`config.mk`:
```
export PLATFORM = asap7
export DESIGN_NAME = nlp_update_queue
export DESIGN_NICKNAME = d
export VERILOG_FILES = /design/src/rtl/nlp_update_queue.sv
export SDC_FILE = /design/constraint.sdc
export NUM_CORES = 1
export LEC_CHECK = 0
export ABC_CLOCK_PERIOD_IN_PS = 1920
export BUFFER_PORTS_ARGS = -buffer_cell BUFx2_ASAP7_75t_R
export CAP_MARGIN = 20
export CORE_UTILIZATION = 35
export CORNER = WC
export CTS_CLUSTER_SIZE = 12
export DETAILED_ROUTE_END_ITERATION = 6
export PLACE_DENSITY_LB_ADDON = 0.3
export SLEW_MARGIN = 10
export SYNTH_ARGS = -nofsm -noshare
export SYNTH_HDL_FRONTEND = slang
export SYNTH_SLANG_ARGS = --single-unit
```
`constraint.sdc`:
```
# times in ps, capacitances in fF
create_clock -name clk -period 1920 [get_ports clk]
set_clock_uncertainty 5 [all_clocks]
set_input_delay 192 -clock clk [delete_from_list [all_inputs] [get_ports clk]]
set_output_delay 192 -clock clk [all_outputs]
set_load 1 [all_outputs]
```
`src/rtl/nlp_update_queue.sv`:
```
// Two per-source update FIFOs (backend, IF3) feeding the next-line predictor
// through one valid/ready port; the backend queue always wins the port.

module nlp_uq_fifo #(
  parameter int DEPTH = 4
) (
  input  logic        clk,
  input  logic        rst,
  input  logic        clr,
  input  logic        push,
  input  logic [31:0] push_pc,
  input  logic [31:0] push_target,
  input  logic        push_taken,
  input  logic        pop,
  output logic        nonempty,
  output logic [31:0] head_pc,
  output logic [31:0] head_target,
  output logic        head_taken,
  output logic [15:0] drop_cnt
);
  localparam int PW = $clog2(DEPTH);
  localparam logic [PW:0] FULL_CNT = (PW+1)'(DEPTH);

  logic [31:0]   pc_mem     [DEPTH];
  logic [31:0]   target_mem [DEPTH];
  logic          taken_mem  [DEPTH];
  logic [PW-1:0] head;
  logic [PW-1:0] tail;
  logic [PW-1:0] last;
  logic [PW:0]   cnt;
  logic          tail_popped;
  logic          coalesce;
  logic          enq;
  logic          drop;

  assign last        = tail - PW'(1);
  assign nonempty    = (cnt != '0);
  // With one entry the tail is the head; if it leaves this cycle it cannot be merged into.
  assign tail_popped = pop && (cnt == (PW+1)'(1));
  assign coalesce    = push && nonempty && (pc_mem[last] == push_pc) && !tail_popped;
  assign enq         = push && !coalesce && ((cnt != FULL_CNT) || pop);
  assign drop        = push && !coalesce && !enq;

  assign head_pc     = pc_mem[head];
  assign head_target = target_mem[head];
  assign head_taken  = taken_mem[head];

  always_ff @(posedge clk) begin
    if (rst) begin
      head     <= '0;
      tail     <= '0;
      cnt      <= '0;
      drop_cnt <= '0;
    end else if (clr) begin
      head <= '0;
      tail <= '0;
      cnt  <= '0;
    end else begin
      if (pop) head <= head + PW'(1);
      if (enq) tail <= tail + PW'(1);
      case ({enq, pop})
        2'b10:   cnt <= cnt + (PW+1)'(1);
        2'b01:   cnt <= cnt - (PW+1)'(1);
        default: cnt <= cnt;
      endcase
      if (drop && (drop_cnt != 16'hFFFF)) drop_cnt <= drop_cnt + 16'd1;
    end
  end

  always_ff @(posedge clk) begin
    if (!rst && !clr) begin
      if (coalesce) begin
        target_mem[last] <= push_target;
        taken_mem[last]  <= push_taken;
      end
      if (enq) begin
        pc_mem[tail]     <= push_pc;
        target_mem[tail] <= push_target;
        taken_mem[tail]  <= push_taken;
      end
    end
  end
endmodule

// Handshake: an update transfers on a rising edge where upd_valid && upd_ready;
// upd_valid never waits on upd_ready, and upd_ready is ignored while upd_valid=0.
module nlp_update_queue #(
  parameter int BK_DEPTH  = 4,
  parameter int IF3_DEPTH = 4
) (
  input  logic        clk,
  input  logic        rst,
  input  logic        flush,
  input  logic        if3_valid,
  input  logic [31:0] if3_pc,
  input  logic [31:0] if3_target,
  input  logic        if3_taken,
  input  logic        bk_valid,
  input  logic [31:0] bk_pc,
  input  logic [31:0] bk_target,
  input  logic        bk_taken,
  output logic        upd_valid,
  output logic [31:0] upd_pc,
  output logic [31:0] upd_target,
  output logic        upd_taken,
  output logic        upd_from_bk,
  input  logic        upd_ready,
  output logic [15:0] if3_drop_cnt,
  output logic [15:0] bk_drop_cnt
);
  logic        bk_ne, if3_ne;
  logic        bk_pop, if3_pop;
  logic [31:0] bk_h_pc, bk_h_target, if3_h_pc, if3_h_target;
  logic        bk_h_taken, if3_h_taken;

  assign bk_pop  = bk_ne && upd_ready;
  assign if3_pop = !bk_ne && if3_ne && upd_ready;

  nlp_uq_fifo #(.DEPTH(BK_DEPTH)) u_bk_q (
    .clk(clk), .rst(rst), .clr(1'b0),
    .push(bk_valid), .push_pc(bk_pc), .push_target(bk_target), .push_taken(bk_taken),
    .pop(bk_pop), .nonempty(bk_ne),
    .head_pc(bk_h_pc), .head_target(bk_h_target), .head_taken(bk_h_taken),
    .drop_cnt(bk_drop_cnt)
  );

  nlp_uq_fifo #(.DEPTH(IF3_DEPTH)) u_if3_q (
    .clk(clk), .rst(rst), .clr(flush),
    .push(if3_valid), .push_pc(if3_pc), .push_target(if3_target), .push_taken(if3_taken),
    .pop(if3_pop), .nonempty(if3_ne),
    .head_pc(if3_h_pc), .head_target(if3_h_target), .head_taken(if3_h_taken),
    .drop_cnt(if3_drop_cnt)
  );

  always_comb begin
    upd_valid   = bk_ne || if3_ne;
    upd_from_bk = bk_ne;
    upd_pc      = bk_ne ? bk_h_pc     : if3_h_pc;
    upd_target  = bk_ne ? bk_h_target : if3_h_target;
    upd_taken   = bk_ne ? bk_h_taken  : if3_h_taken;
  end
endmodule
```
==> summary.md, run 1 <==
| Metric | Value |
|---|---|
| Drt wl/cell | 2.71 um |
| Tmin final | 1192 ps |
| PnR Total Power | 0.938 mW |
| Critical path arrival | 1318 ps |
| P_int | 0.672 mW |
| Slowest-stage cell, CP | DFFHQNx3 |
| DR WL M4 | 1200 um |
| Tcrit/Tclk final | 62.1% |
| Resized cells post-CTS | 0 |
| Post-route setup TNS | 0 ps |
| Antenna Nets Post-Route | 0 |
| Status | finished, final reports clean |
| Max-cap violations | 0 |
| Total routed wirelength | 11500 um |
| Final hold viol count | 0 |
| Ratio of cells with drive above 1 in the final layout | 30.9% |
| Cells along the critical path | INVx3, BUFx2, OA211x2, OR3x1, AND4x1, AND4x1, AND4x1, AO31x2, OR3x1, BUFx2, NAND2x1, BUFx2, AO21x1 |
| Logic gate share of total power | 27.7% |
| Pins Over Slew Limit | 0 |
| Placed Area | 464 sq um |
| Num CTS Buffers | 53 |
| Critical path required time | 2047 ps |
| Worst path bufs/invs | 4 |
| Grt ovf | 0 |
| VDD IR-drop max | 0.000722 V |
| Core area | 0.00130 sq mm |
| TritonCTS clock tree | built |
| Hold Path Class | in -> reg |
| Via count | 32670 |
| ANT cells | 0 |
| Sequential power share | 44.2% |
| Largest family of logic cells by synthesized area | simple AND/OR/NAND/NOR gates |
| Xor/xnor share of the synthesized area | 2.21% |
| Power share of the clock group | 28.2% |
| Die Span X | 38.2 um |
| Area added between synthesis and finish | 5.73% |
| Row count | 133 |
| Crit-path max cell delay | 184 ps |
| Setup ws final | 728 ps |
| Vias in the first global route | 28137 |
| Worst-Margin Slew | 269 ps |
| Syn nets | 3981 |
| Post-route DRC | 0 |
| Post-route cell area | 484 sq um |
| CP startpoint kind | flop |
| RSZ-0062 raised after global routing | no |
| Drt initial violations | 857 |
| M2 WL | 4790 um |
| Setup crit end kind | flop |
| Switching Share | 27.7% |
| Setup Viol. Count Final | 0 |
| Avg Inst Size Synth | 0.119 sq um |
| Post-synthesis adder-cell area fraction | 0% |
| Psw | 0.260 mW |
| Top-Level Pins | 235 |
| Flops & latches, synth | 570 |
| Commonest non-fill, non-tap cells in the layout | 562 x DFFHQNx1, 475 x AO21x1, 431 x NAND2x1 |
| Global placement routability congestion | 0.567 |
| Clk Latency, worst-skew pair | 154 ps |
| Die ar. | 0.00146 sq mm |
| Sink Count | 570 |
| Initial core utilization | 35.3% |
| CTS Hold Bufs | 0 |
| Overall global routing resource usage | 9.20% |
| Setup WS pre-CTS | 763 ps |
| Root Driver | BUFx8 |
| Crit path kind | reg -> reg |
| Router iterations before antenna repair | 4 |
| Synthesized area | 458 sq um |
| Netlist cell types | 39 |
| Die height | 38.2 um |
| Final HPWL DP | 7760 um |
| Leak | 5780 nW |
| Post-CTS setup buffers | 0 |
| Routed wl M3 | 5070 um |
| Yosys warns | 1 |
| Vias per cell | 7.71 |
| Sequential area share after synthesis | 36.3% |
| Port bufs | 234 |
| Clock slew at reported path FFs | 20 ps |
| Leading cell type in the layout, fill and taps excluded | DFFHQNx1 |
| Fin nets | 4015 |
| CTS max path bufs | 3 |
| Critical-path maximum fanout | 33 |
| Pwr Density | 1940 mW/mm^2 |
| Gate Count Post-Synth | 3845 |
| Largest net degree at the start of global routing | 87 |
| Post-synthesis simple-gate area fraction | 26.0% |
| Max frequency | 839 MHz |
| CTS H-tree depth | 2 |
| Slew Limit Headroom | 15.9% |
| First-pass GRT wire length | 16700 um |
| Worst path top cell family by delay | buffers and inverters |
| Compound-gate portion of the synthesized area | 26.0% |
-- final timing paths --
check	start	to	slack [ps]	cells after the start
worst max-delay path	u_bk_q.tail[1]	u_bk_q.target_mem[1][6]	728	13
worst min-delay path	if3_target[26]	u_if3_q.target_mem[3][26]	74	2
worst max register to register	u_bk_q.tail[1]	u_bk_q.target_mem[1][6]	728	13
worst min register to register	u_if3_q.drop_cnt[15]	u_if3_q.drop_cnt[15]	81	1
-- state kept, by name, summed over array words and instances, names as in the netlist, 3 cells and up, named ones only --
signal / flops
u_bk_q.pc_mem: 128
u_bk_q.target_mem: 128
u_if3_q.pc_mem: 128
u_if3_q.target_mem: 128
u_bk_q.drop_cnt: 16
u_if3_q.drop_cnt: 16
u_bk_q.taken_mem: 4
u_if3_q.taken_mem: 4
u_bk_q.cnt: 3
u_if3_q.cnt: 3
-- routing by layer --
metal | share of wire (%) | global-route usage [%] | vias up
M1 | - | - | 12855
M2 | 42 | 22.8 | 18055
M7 | 0 | 0 | -
M3 | 44 | 17.0 | 1524
M4 | 10 | 2.96 | 232
M5 | 3.6 | 2.39 | 4
M6 | 0.044 | 0 | 0
-- cells in the mapped netlist --
library cell / count / area share (%)
OR2x2: 18 / 0.34
BUFx3: 48 / 0.92
AOI21x1: 23 / 0.59
AO22x1: 9 / 0.26
OR4x1: 33 / 0.74
XNOR2x2: 30 / 1.1
NAND2x2: 1 / 0.032
BUFx6f: 19 / 0.60
OAI22x1: 3 / 0.096
AND3x1: 170 / 3.2
OAI21x1: 23 / 0.59
BUFx2: 233 / 3.7
OA31x2: 1 / 0.048
OA21x2: 223 / 5.0
AND5x1: 3 / 0.076
OR3x1: 114 / 2.2
OR5x1: 14 / 0.36
AND2x2: 136 / 2.6
AOI221x1: 4 / 0.18
AO21x2: 116 / 2.6
NOR3x1: 32 / 1.1
DFFHQNx1: 570 / 36
AO32x1: 3 / 0.076
OA33x2: 2 / 0.064
AO221x1: 7 / 0.22
BUFx4f: 5 / 0.13
AO21x1: 475 / 9.1
INVx2: 2 / 0.025
OA22x2: 1 / 0.032
INVx1: 428 / 4.1
AND4x1: 18 / 0.40
AO31x2: 2 / 0.10
NOR2x1: 332 / 6.3
AND2x4: 1 / 0.032
NAND2x1: 431 / 8.2
AOI211x1: 14 / 0.53
NAND3x1: 9 / 0.32
OA211x2: 259 / 6.6
XOR2x2: 33 / 1.2
-- cell type report --
type / instances / area, sq um
Inverter: 430 / 19.0
Timing Repair Buffer: 284 / 22.0
Multi-Input combinational cell: 2540 / 248
Tap cell: 333 / 9.71
Clock buffer: 76 / 18.4
Fill cell: 6415 / 813
Sequential cell: 570 / 166
Clock inverter: 2 / 0.248
-- cells by family after synthesis --
family                    after synthesis
AOI/OAI and AO/OA                    1165
buffers and inverters                 735
and+or+nand+nor                      1312
xor gates and xnor gates               63
DFF                                   570
-- power by group through the flow --
stage	Sequential (mW)	Clock (mW)	Combinational (mW)
2_1_floorplan	0.415	0	0.219
3_3_place_gp	0.422	0	0.257
3_5_place_dp	0.422	0	0.258
4_1_cts	0.414	0.267	0.259
5_1_grt	0.418	0.277	0.273
6_report	0.414	0.264	0.259
-- per-stage QoR --
step | hold slack [ps] | std cells | utilization [%]
floorplan | 75.9 | 3845 | -
global placement | 80.2 | 4154 | 35.8
detailed placement | 81.3 | 4154 | 35.8
CTS | 62.9 | 4232 | 37.2
global route | 61.3 | 4235 | 37.3
finish | 74.5 | 4235 | 37.3
-- worst reg2reg max path, delay by kind of cell, from the launching register on --
kind	cells	stage delay (ps)
simple gates	6	304
compound gates	3	243
flops	1	184
buf+inv	4	436
No activity file was read; power rests on OpenSTA's default activity.
==> inputs of run 2 (changes only) <==
--- a/config.mk
+++ b/config.mk
@@ -5,7 +5,7 @@
 export SDC_FILE = /design/constraint.sdc
 export NUM_CORES = 1
 export LEC_CHECK = 0
-export ABC_CLOCK_PERIOD_IN_PS = 1920
+export ABC_CLOCK_PERIOD_IN_PS = 1160
 export BUFFER_PORTS_ARGS = -buffer_cell BUFx2_ASAP7_75t_R
 export CAP_MARGIN = 20
 export CORE_UTILIZATION = 35
==> constraint.sdc (replaced) <==
# times in ps, capacitances in fF
create_clock -name clk -period 1160 [get_ports clk]
set_clock_uncertainty 5 [all_clocks]
set_input_delay 116 -clock clk [delete_from_list [all_inputs] [get_ports clk]]
set_output_delay 116 -clock clk [all_outputs]
set_load 1 [all_outputs]
==> summary.md, run 2 (synthesis gave the netlist of run 1 again) <==
| Metric | Value |
|---|---|
| Status | finished, final reports clean (unchanged) |
| Crit path kind | reg -> out (was reg -> reg) |
| Post-route setup TNS | 0 ps (unchanged) |
| Critical Path Most Common Cell | BUFx2 |
| TritonCTS clock tree | built (unchanged) |
| Router iterations before antenna repair | 4 (unchanged) |
| VDD IR-drop max | 0.00137 V (was 0.000722 V) |
| Tcrit/Tclk final | 86.6% |
| Pins Over Slew Limit | 0 (unchanged) |
| Cells along the critical path | AND3x1, BUFx2, INVx3, BUFx2, OR3x1, OA21x2, BUFx2 (was INVx3, BUFx2, OA211x2, OR3x1, AND4x1, AND4x1, AND4x1, AO31x2, OR3x1, BUFx2, NAND2x1, BUFx2, AO21x1) |
| Initial core utilization | 35.3% (unchanged) |
| Final hold slack | 10.4 ps (was 74.5 ps) |
| Worst-Margin Slew | 268 ps (was 269 ps) |
| Die height | 38.2 um (unchanged) |
| Root Driver | BUFx8 (unchanged) |
| Total routed wirelength | 11600 um (was 11500 um) |
| Core area | 0.00130 sq mm (unchanged) |
| Final HPWL DP | 7760 um (about the same) |
| Critical-path maximum fanout | 34 (was 33) |
| Crit-path max cell delay | 126 ps (was 184 ps) |
| Final hold viol count | 0 (unchanged) |
| Clk Latency, worst-skew pair | 156 ps (was 154 ps) |
| ANT cells | 0 (unchanged) |
| Worst path top cell family by delay | buffers and inverters (unchanged) |
| Max-cap violations | 0 (unchanged) |
| Hold Path Class | in -> reg (unchanged) |
| Commonest non-fill, non-tap cells in the layout | 562 x DFFHQNx1, 475 x AO21x1, 431 x NAND2x1 (unchanged) |
| Ratio of cells with drive above 1 in the final layout | 33.2% (was 30.9%) |
| Slowest-stage cell, CP | DFFHQNx1 (was DFFHQNx3) |
| Leading cell type in the layout, fill and taps excluded | DFFHQNx1 (unchanged) |
| Vias per cell | 7.65 (was 7.71) |
| Critical path arrival | 884 ps (was 1318 ps) |
| Clock slew at reported path FFs | 19 ps (was 20 ps) |
| CTS H-tree depth | 2 (unchanged) |
| Drt wl/cell | 2.65 um (was 2.71 um) |
| RSZ-0062 raised after global routing | no (unchanged) |
| Row count | 133 (unchanged) |
| Die ar. | 0.00146 sq mm (unchanged) |
| Overall global routing resource usage | 9.29% (was 9.20%) |
| Placed Area | 466 sq um (was 464 sq um) |
| Slew Limit Headroom | 16.2% (was 15.9%) |
| CTS Hold Bufs | 105 (was 0) |
| Fillers | 6437 (was 6415) |
| Post-route cell area | 494 sq um (was 484 sq um) |
| Grt ovf | 0 (unchanged) |
| Leak | 5930 nW (was 5780 nW) |
| Vias in the first global route | 29017 (was 28137) |
| Finished Core Util | 38.1% (was 37.3%) |
| Via count | 33415 (was 32670) |
| Tmin final | 1005 ps |
| Max frequency | 995 MHz |
| Top-Level Pins | 235 (unchanged) |
| Setup crit end kind | output port (was flop) |
| Setup Viol. Count Final | 0 (unchanged) |
| Port bufs | 234 (unchanged) |
| Post-CTS setup buffers | 0 (unchanged) |
| Resized cells post-CTS | 0 (unchanged) |
| Pwr Density | 3150 mW/mm^2 (was 1940 mW/mm^2) |
| CP startpoint kind | flop (unchanged) |
| Global placement routability congestion | 0.573 (was 0.567) |
| Area added between synthesis and finish | 7.92% (was 5.73%) |
| Drt initial violations | 749 (was 857) |
| CTS max path bufs | 3 (unchanged) |
| First-pass GRT wire length | 17000 um (was 16700 um) |
| Num CTS Buffers | 53 (unchanged) |
| Fin nets | 4138 (was 4015) |
| Worst path bufs/invs | 4 (unchanged) |
| Largest net degree at the start of global routing | 82 (was 87) |
| Critical path required time | 1039 ps (was 2047 ps) |
| Sink Count | 570 (unchanged) |
| Antenna Nets Post-Route | 0 (unchanged) |
| Die Span X | 38.2 um (unchanged) |
| Post-route DRC | 0 (unchanged) |
## run 2: cell count changes in the layout (fill, tap and decap cells not counted)
cell        before  now
CKINVDCx11       0    2
BUFx3            8   15
BUFx16f         53   48
BUFx2          285  404
BUFx6f           0   11
## run 2: worst paths after layout
kind,from,to,slack [ps],depth (start not counted)
max,u_bk_q.cnt[2],upd_target[0],155,7
min,if3_pc[31],u_if3_q.pc_mem[1][31],10,2
max reg2reg,u_if3_q.tail[0],u_if3_q.target_mem[2][10],176,11
min reg2reg,u_if3_q.drop_cnt[15],u_if3_q.drop_cnt[15],80,1
## run 2: routing by layer
layer | global-route usage [%] | routed length (um) | vias to the layer above | share of wire [%]
M1 | - | - | 13112 | -
M2 | 23.0 | 4840 | 18393 | 42
M3 | 17.5 | 5200 | 1689 | 45
M4 | 3.15 | 1210 | 217 | 10
M5 | 1.83 | 321 | 4 | 2.8
M6 | 0 | 0 | 0 | 0
M7 | 0 | 0 | - | 0
## run 2: report_power, final
group / internal [mW] / switching, mW
clock network: 0.259 / 0.183
logic: 0.248 / 0.182
registers: 0.609 / 0.0714
total: 1.12 / 0.436
## run 2: layout make-up
class | count | area (sq um) | area share (%)
Multi-Input combinational cell | 2540 | 248 | 50.3
Sequential cell | 570 | 166 | 33.7
Timing Repair Buffer | 407 | 31.1 | 6.29
Inverter | 430 | 19.0 | 3.84
Clock buffer | 85 | 18.6 | 3.76
Tap cell | 333 | 9.71 | 1.96
Clock inverter | 4 | 1.01 | 0.204
## run 2: stage by stage
step,cells,total power [mW],setup slack [ps]
floorplan,3845,1.05,431
detailed placement,4168,1.12,200
global placement,4168,1.12,210
finish,4369,1.56,155
CTS,4362,1.56,150
global route,4369,1.61,110
==> inputs of run 3 (changes only) <==
--- a/config.mk
+++ b/config.mk
@@ -5,7 +5,7 @@
 export SDC_FILE = /design/constraint.sdc
 export NUM_CORES = 1
 export LEC_CHECK = 0
-export ABC_CLOCK_PERIOD_IN_PS = 1160
+export ABC_CLOCK_PERIOD_IN_PS = 881
 export BUFFER_PORTS_ARGS = -buffer_cell BUFx2_ASAP7_75t_R
 export CAP_MARGIN = 20
 export CORE_UTILIZATION = 35
@@ -13,6 +13,7 @@
 export CTS_CLUSTER_SIZE = 12
 export DETAILED_ROUTE_END_ITERATION = 6
 export PLACE_DENSITY_LB_ADDON = 0.3
+export RECOVER_POWER = 50
 export SLEW_MARGIN = 10
 export SYNTH_ARGS = -nofsm -noshare
 export SYNTH_HDL_FRONTEND = slang
==> constraint.sdc (replaced) <==
# times in ps, capacitances in fF
create_clock -name clk -period 881 [get_ports clk]
set_clock_uncertainty 5 [all_clocks]
set_input_delay 88.1 -clock clk [delete_from_list [all_inputs] [get_ports clk]]
set_output_delay 88.1 -clock clk [all_outputs]
set_load 1 [all_outputs]
==> summary.md, run 3 (synthesis gave the netlist of run 1 again) <==
| Metric | Value |
|---|---|
| Leak | 6150 nW (was 5930 nW) |
| First-pass GRT wire length | 17300 um (was 17000 um) |
| Critical path arrival | 972 ps (was 884 ps) |
| CP startpoint kind | flop (unchanged) |
| Post-CTS setup buffers | 0 (unchanged) |
| Pins Over Slew Limit | 0 (unchanged) |
| Largest net degree at the start of global routing | 73 (was 82) |
| Ratio of cells with drive above 1 in the final layout | 35.3% (was 33.2%) |
| Clk Latency, worst-skew pair | 152 ps (was 156 ps) |
| Final HPWL DP | 8000 um (was 7760 um) |
| Row count | 133 (unchanged) |
| Via count | 34145 (was 33415) |
| Port bufs | 234 (unchanged) |
| Overall global routing resource usage | 9.50% (was 9.29%) |
| Pwr Density | 4060 mW/mm^2 (was 3150 mW/mm^2) |
| Drt initial violations | 749 (unchanged) |
| Setup crit end kind | flop (was output port) |
| Crit path kind | reg -> reg (was reg -> out) |
| Post-route DRC | 0 (unchanged) |
| Commonest non-fill, non-tap cells in the layout | 562 x DFFHQNx1, 519 x BUFx2, 475 x AO21x1 (was 562 x DFFHQNx1, 475 x AO21x1, 431 x NAND2x1) |
| Final hold slack | 11.2 ps (was 10.4 ps) |
| Num CTS Buffers | 53 (unchanged) |
| Top-Level Pins | 235 (unchanged) |
| Core area | 0.00130 sq mm (unchanged) |
| Vias in the first global route | 29565 (was 29017) |
| Critical path required time | 992 ps (was 1039 ps) |
| Vias per cell | 7.58 (was 7.65) |
| Global placement routability congestion | 0.571 (was 0.573) |
| Setup WS pre-CTS | 36.3 ps (was 200 ps) |
| Leading cell type in the layout, fill and taps excluded | DFFHQNx1 (unchanged) |
| PnR Total Power | 2.05 mW (was 1.56 mW) |
| Total routed wirelength | 11800 um (was 11600 um) |
| Sink Count | 570 (unchanged) |
| Die Span X | 38.2 um (unchanged) |
| ANT cells | 0 (unchanged) |
| Die height | 38.2 um (unchanged) |
| Critical-path maximum fanout | 48 (was 34) |
| Hold Path Class | in -> reg (unchanged) |
| Setup ws final | 19.8 ps (was 155 ps) |
| Post-route setup TNS | 0 ps (unchanged) |
| CTS max path bufs | 3 (unchanged) |
| Router iterations before antenna repair | 4 (unchanged) |
| Tcrit/Tclk final | 97.8% |
| TritonCTS clock tree | built (unchanged) |
| Final hold viol count | 0 (unchanged) |
| VDD IR-drop max | 0.00183 V (was 0.00137 V) |
| Placed Cells | 4199 (was 4168) |
| Initial core utilization | 35.3% (unchanged) |
| Antenna Nets Post-Route | 0 (unchanged) |
| Non-Filler Instances | 4506 (was 4369) |
| Die ar. | 0.00146 sq mm (unchanged) |
| Max frequency | 1160 MHz |
| CTS H-tree depth | 2 (unchanged) |
| RSZ-0062 raised after global routing | no (unchanged) |
| Max-cap violations | 0 (unchanged) |
| Tmin final | 861 ps |
| Slew Limit Headroom | 23.0% (was 16.2%) |
| Grt ovf | 0 (unchanged) |
| Flop2flop setup slack | 20 ps (was 176 ps) |
| Fin nets | 4287 (was 4138) |
| Root Driver | BUFx8 (unchanged) |
| Clock slew at reported path FFs | 19 ps (about the same) |
| Area added between synthesis and finish | 10.4% (was 7.92%) |
| Setup Viol. Count Final | 0 (unchanged) |
| Drt wl/cell | 2.63 um (was 2.65 um) |
| Worst-Margin Slew | 246 ps (was 268 ps) |
| Status | finished, final reports clean (unchanged) |
[run 3: cell count changes in the layout (fill, tap and decap cells not counted)]
cell	previous run	this run
AND2x4	1	0
BUFx6f	11	27
AND2x2	136	137
BUFx5	9	14
INVx1	423	424
BUFx4	0	1
INVx3	4	3
NAND2x2	1	0
BUFx2	404	519
BUFx16f	48	50
CKINVDCx11	2	0
NAND2x1	431	432
[run 3: worst paths after layout]
check / start / end / cells after the start
worst max-delay path: u_if3_q.tail[0] / u_if3_q.target_mem[0][7] / 13
worst max register to register: u_if3_q.tail[0] / u_if3_q.target_mem[0][7] / 13
worst min-delay path: if3_pc[10] / u_if3_q.pc_mem[1][10] / 3
worst min register to register: u_if3_q.drop_cnt[15] / u_if3_q.drop_cnt[15] / 1
[run 3: through the flow]
stage / util (%) / instance area [sq um]
floorplan: - / 458
global placement: 36.3 / 470
detailed placement: 36.3 / 470
CTS: 39.0 / 506
global route: 39.0 / 505
finish: 39.0 / 505
[run 3: what timing repair did]
action	CTS	global route
endpoints found under the hold margin	521	5
gates resized for setup	0	1
endpoints found under the setup margin	0	12
hold buffers	227	3
[run 3: worst max-delay path: stages, from the launching register on]
cell	delay, ps
DFFHQNx3	120
BUFx6f	50
BUFx2	58
AND2x2	40
AO21x1	36
XNOR2x2	40
AND2x2	29
OR5x1	79
OR3x1	54
OA211x2	76
AO22x2	56
BUFx4	95
NOR2x1	29
AO21x1	31
[run 3: area by class of cell]
class                      count  area, sq um
clock inverter                 2        0.248
timing repair buffer         556         43.4
sequential                   570          166
clock buffer                  75         18.4
multi-input combinational   2540          248
inverter                     430         18.9
fill                        6455          792
tap                          333         9.71
[run 3: where the power goes]
| part | internal (mW) | switching, mW | leakage [nW] |
|---|---|---|---|
| clock network | 0.339 | 0.234 | 394 |
| registers | 0.803 | 0.0939 | 1780 |
| logic | 0.334 | 0.244 | 3970 |
[run 3: routing by layer]
layer  track usage [%]  up-vias  routed length, um
M1                   -    13398                  -
M2                24.0    18713               4930
M3                18.0     1824               5360
M4                2.64      206               1250
M5                1.83        4                302
M6                   0        0                  0
M7                   0        -                  0
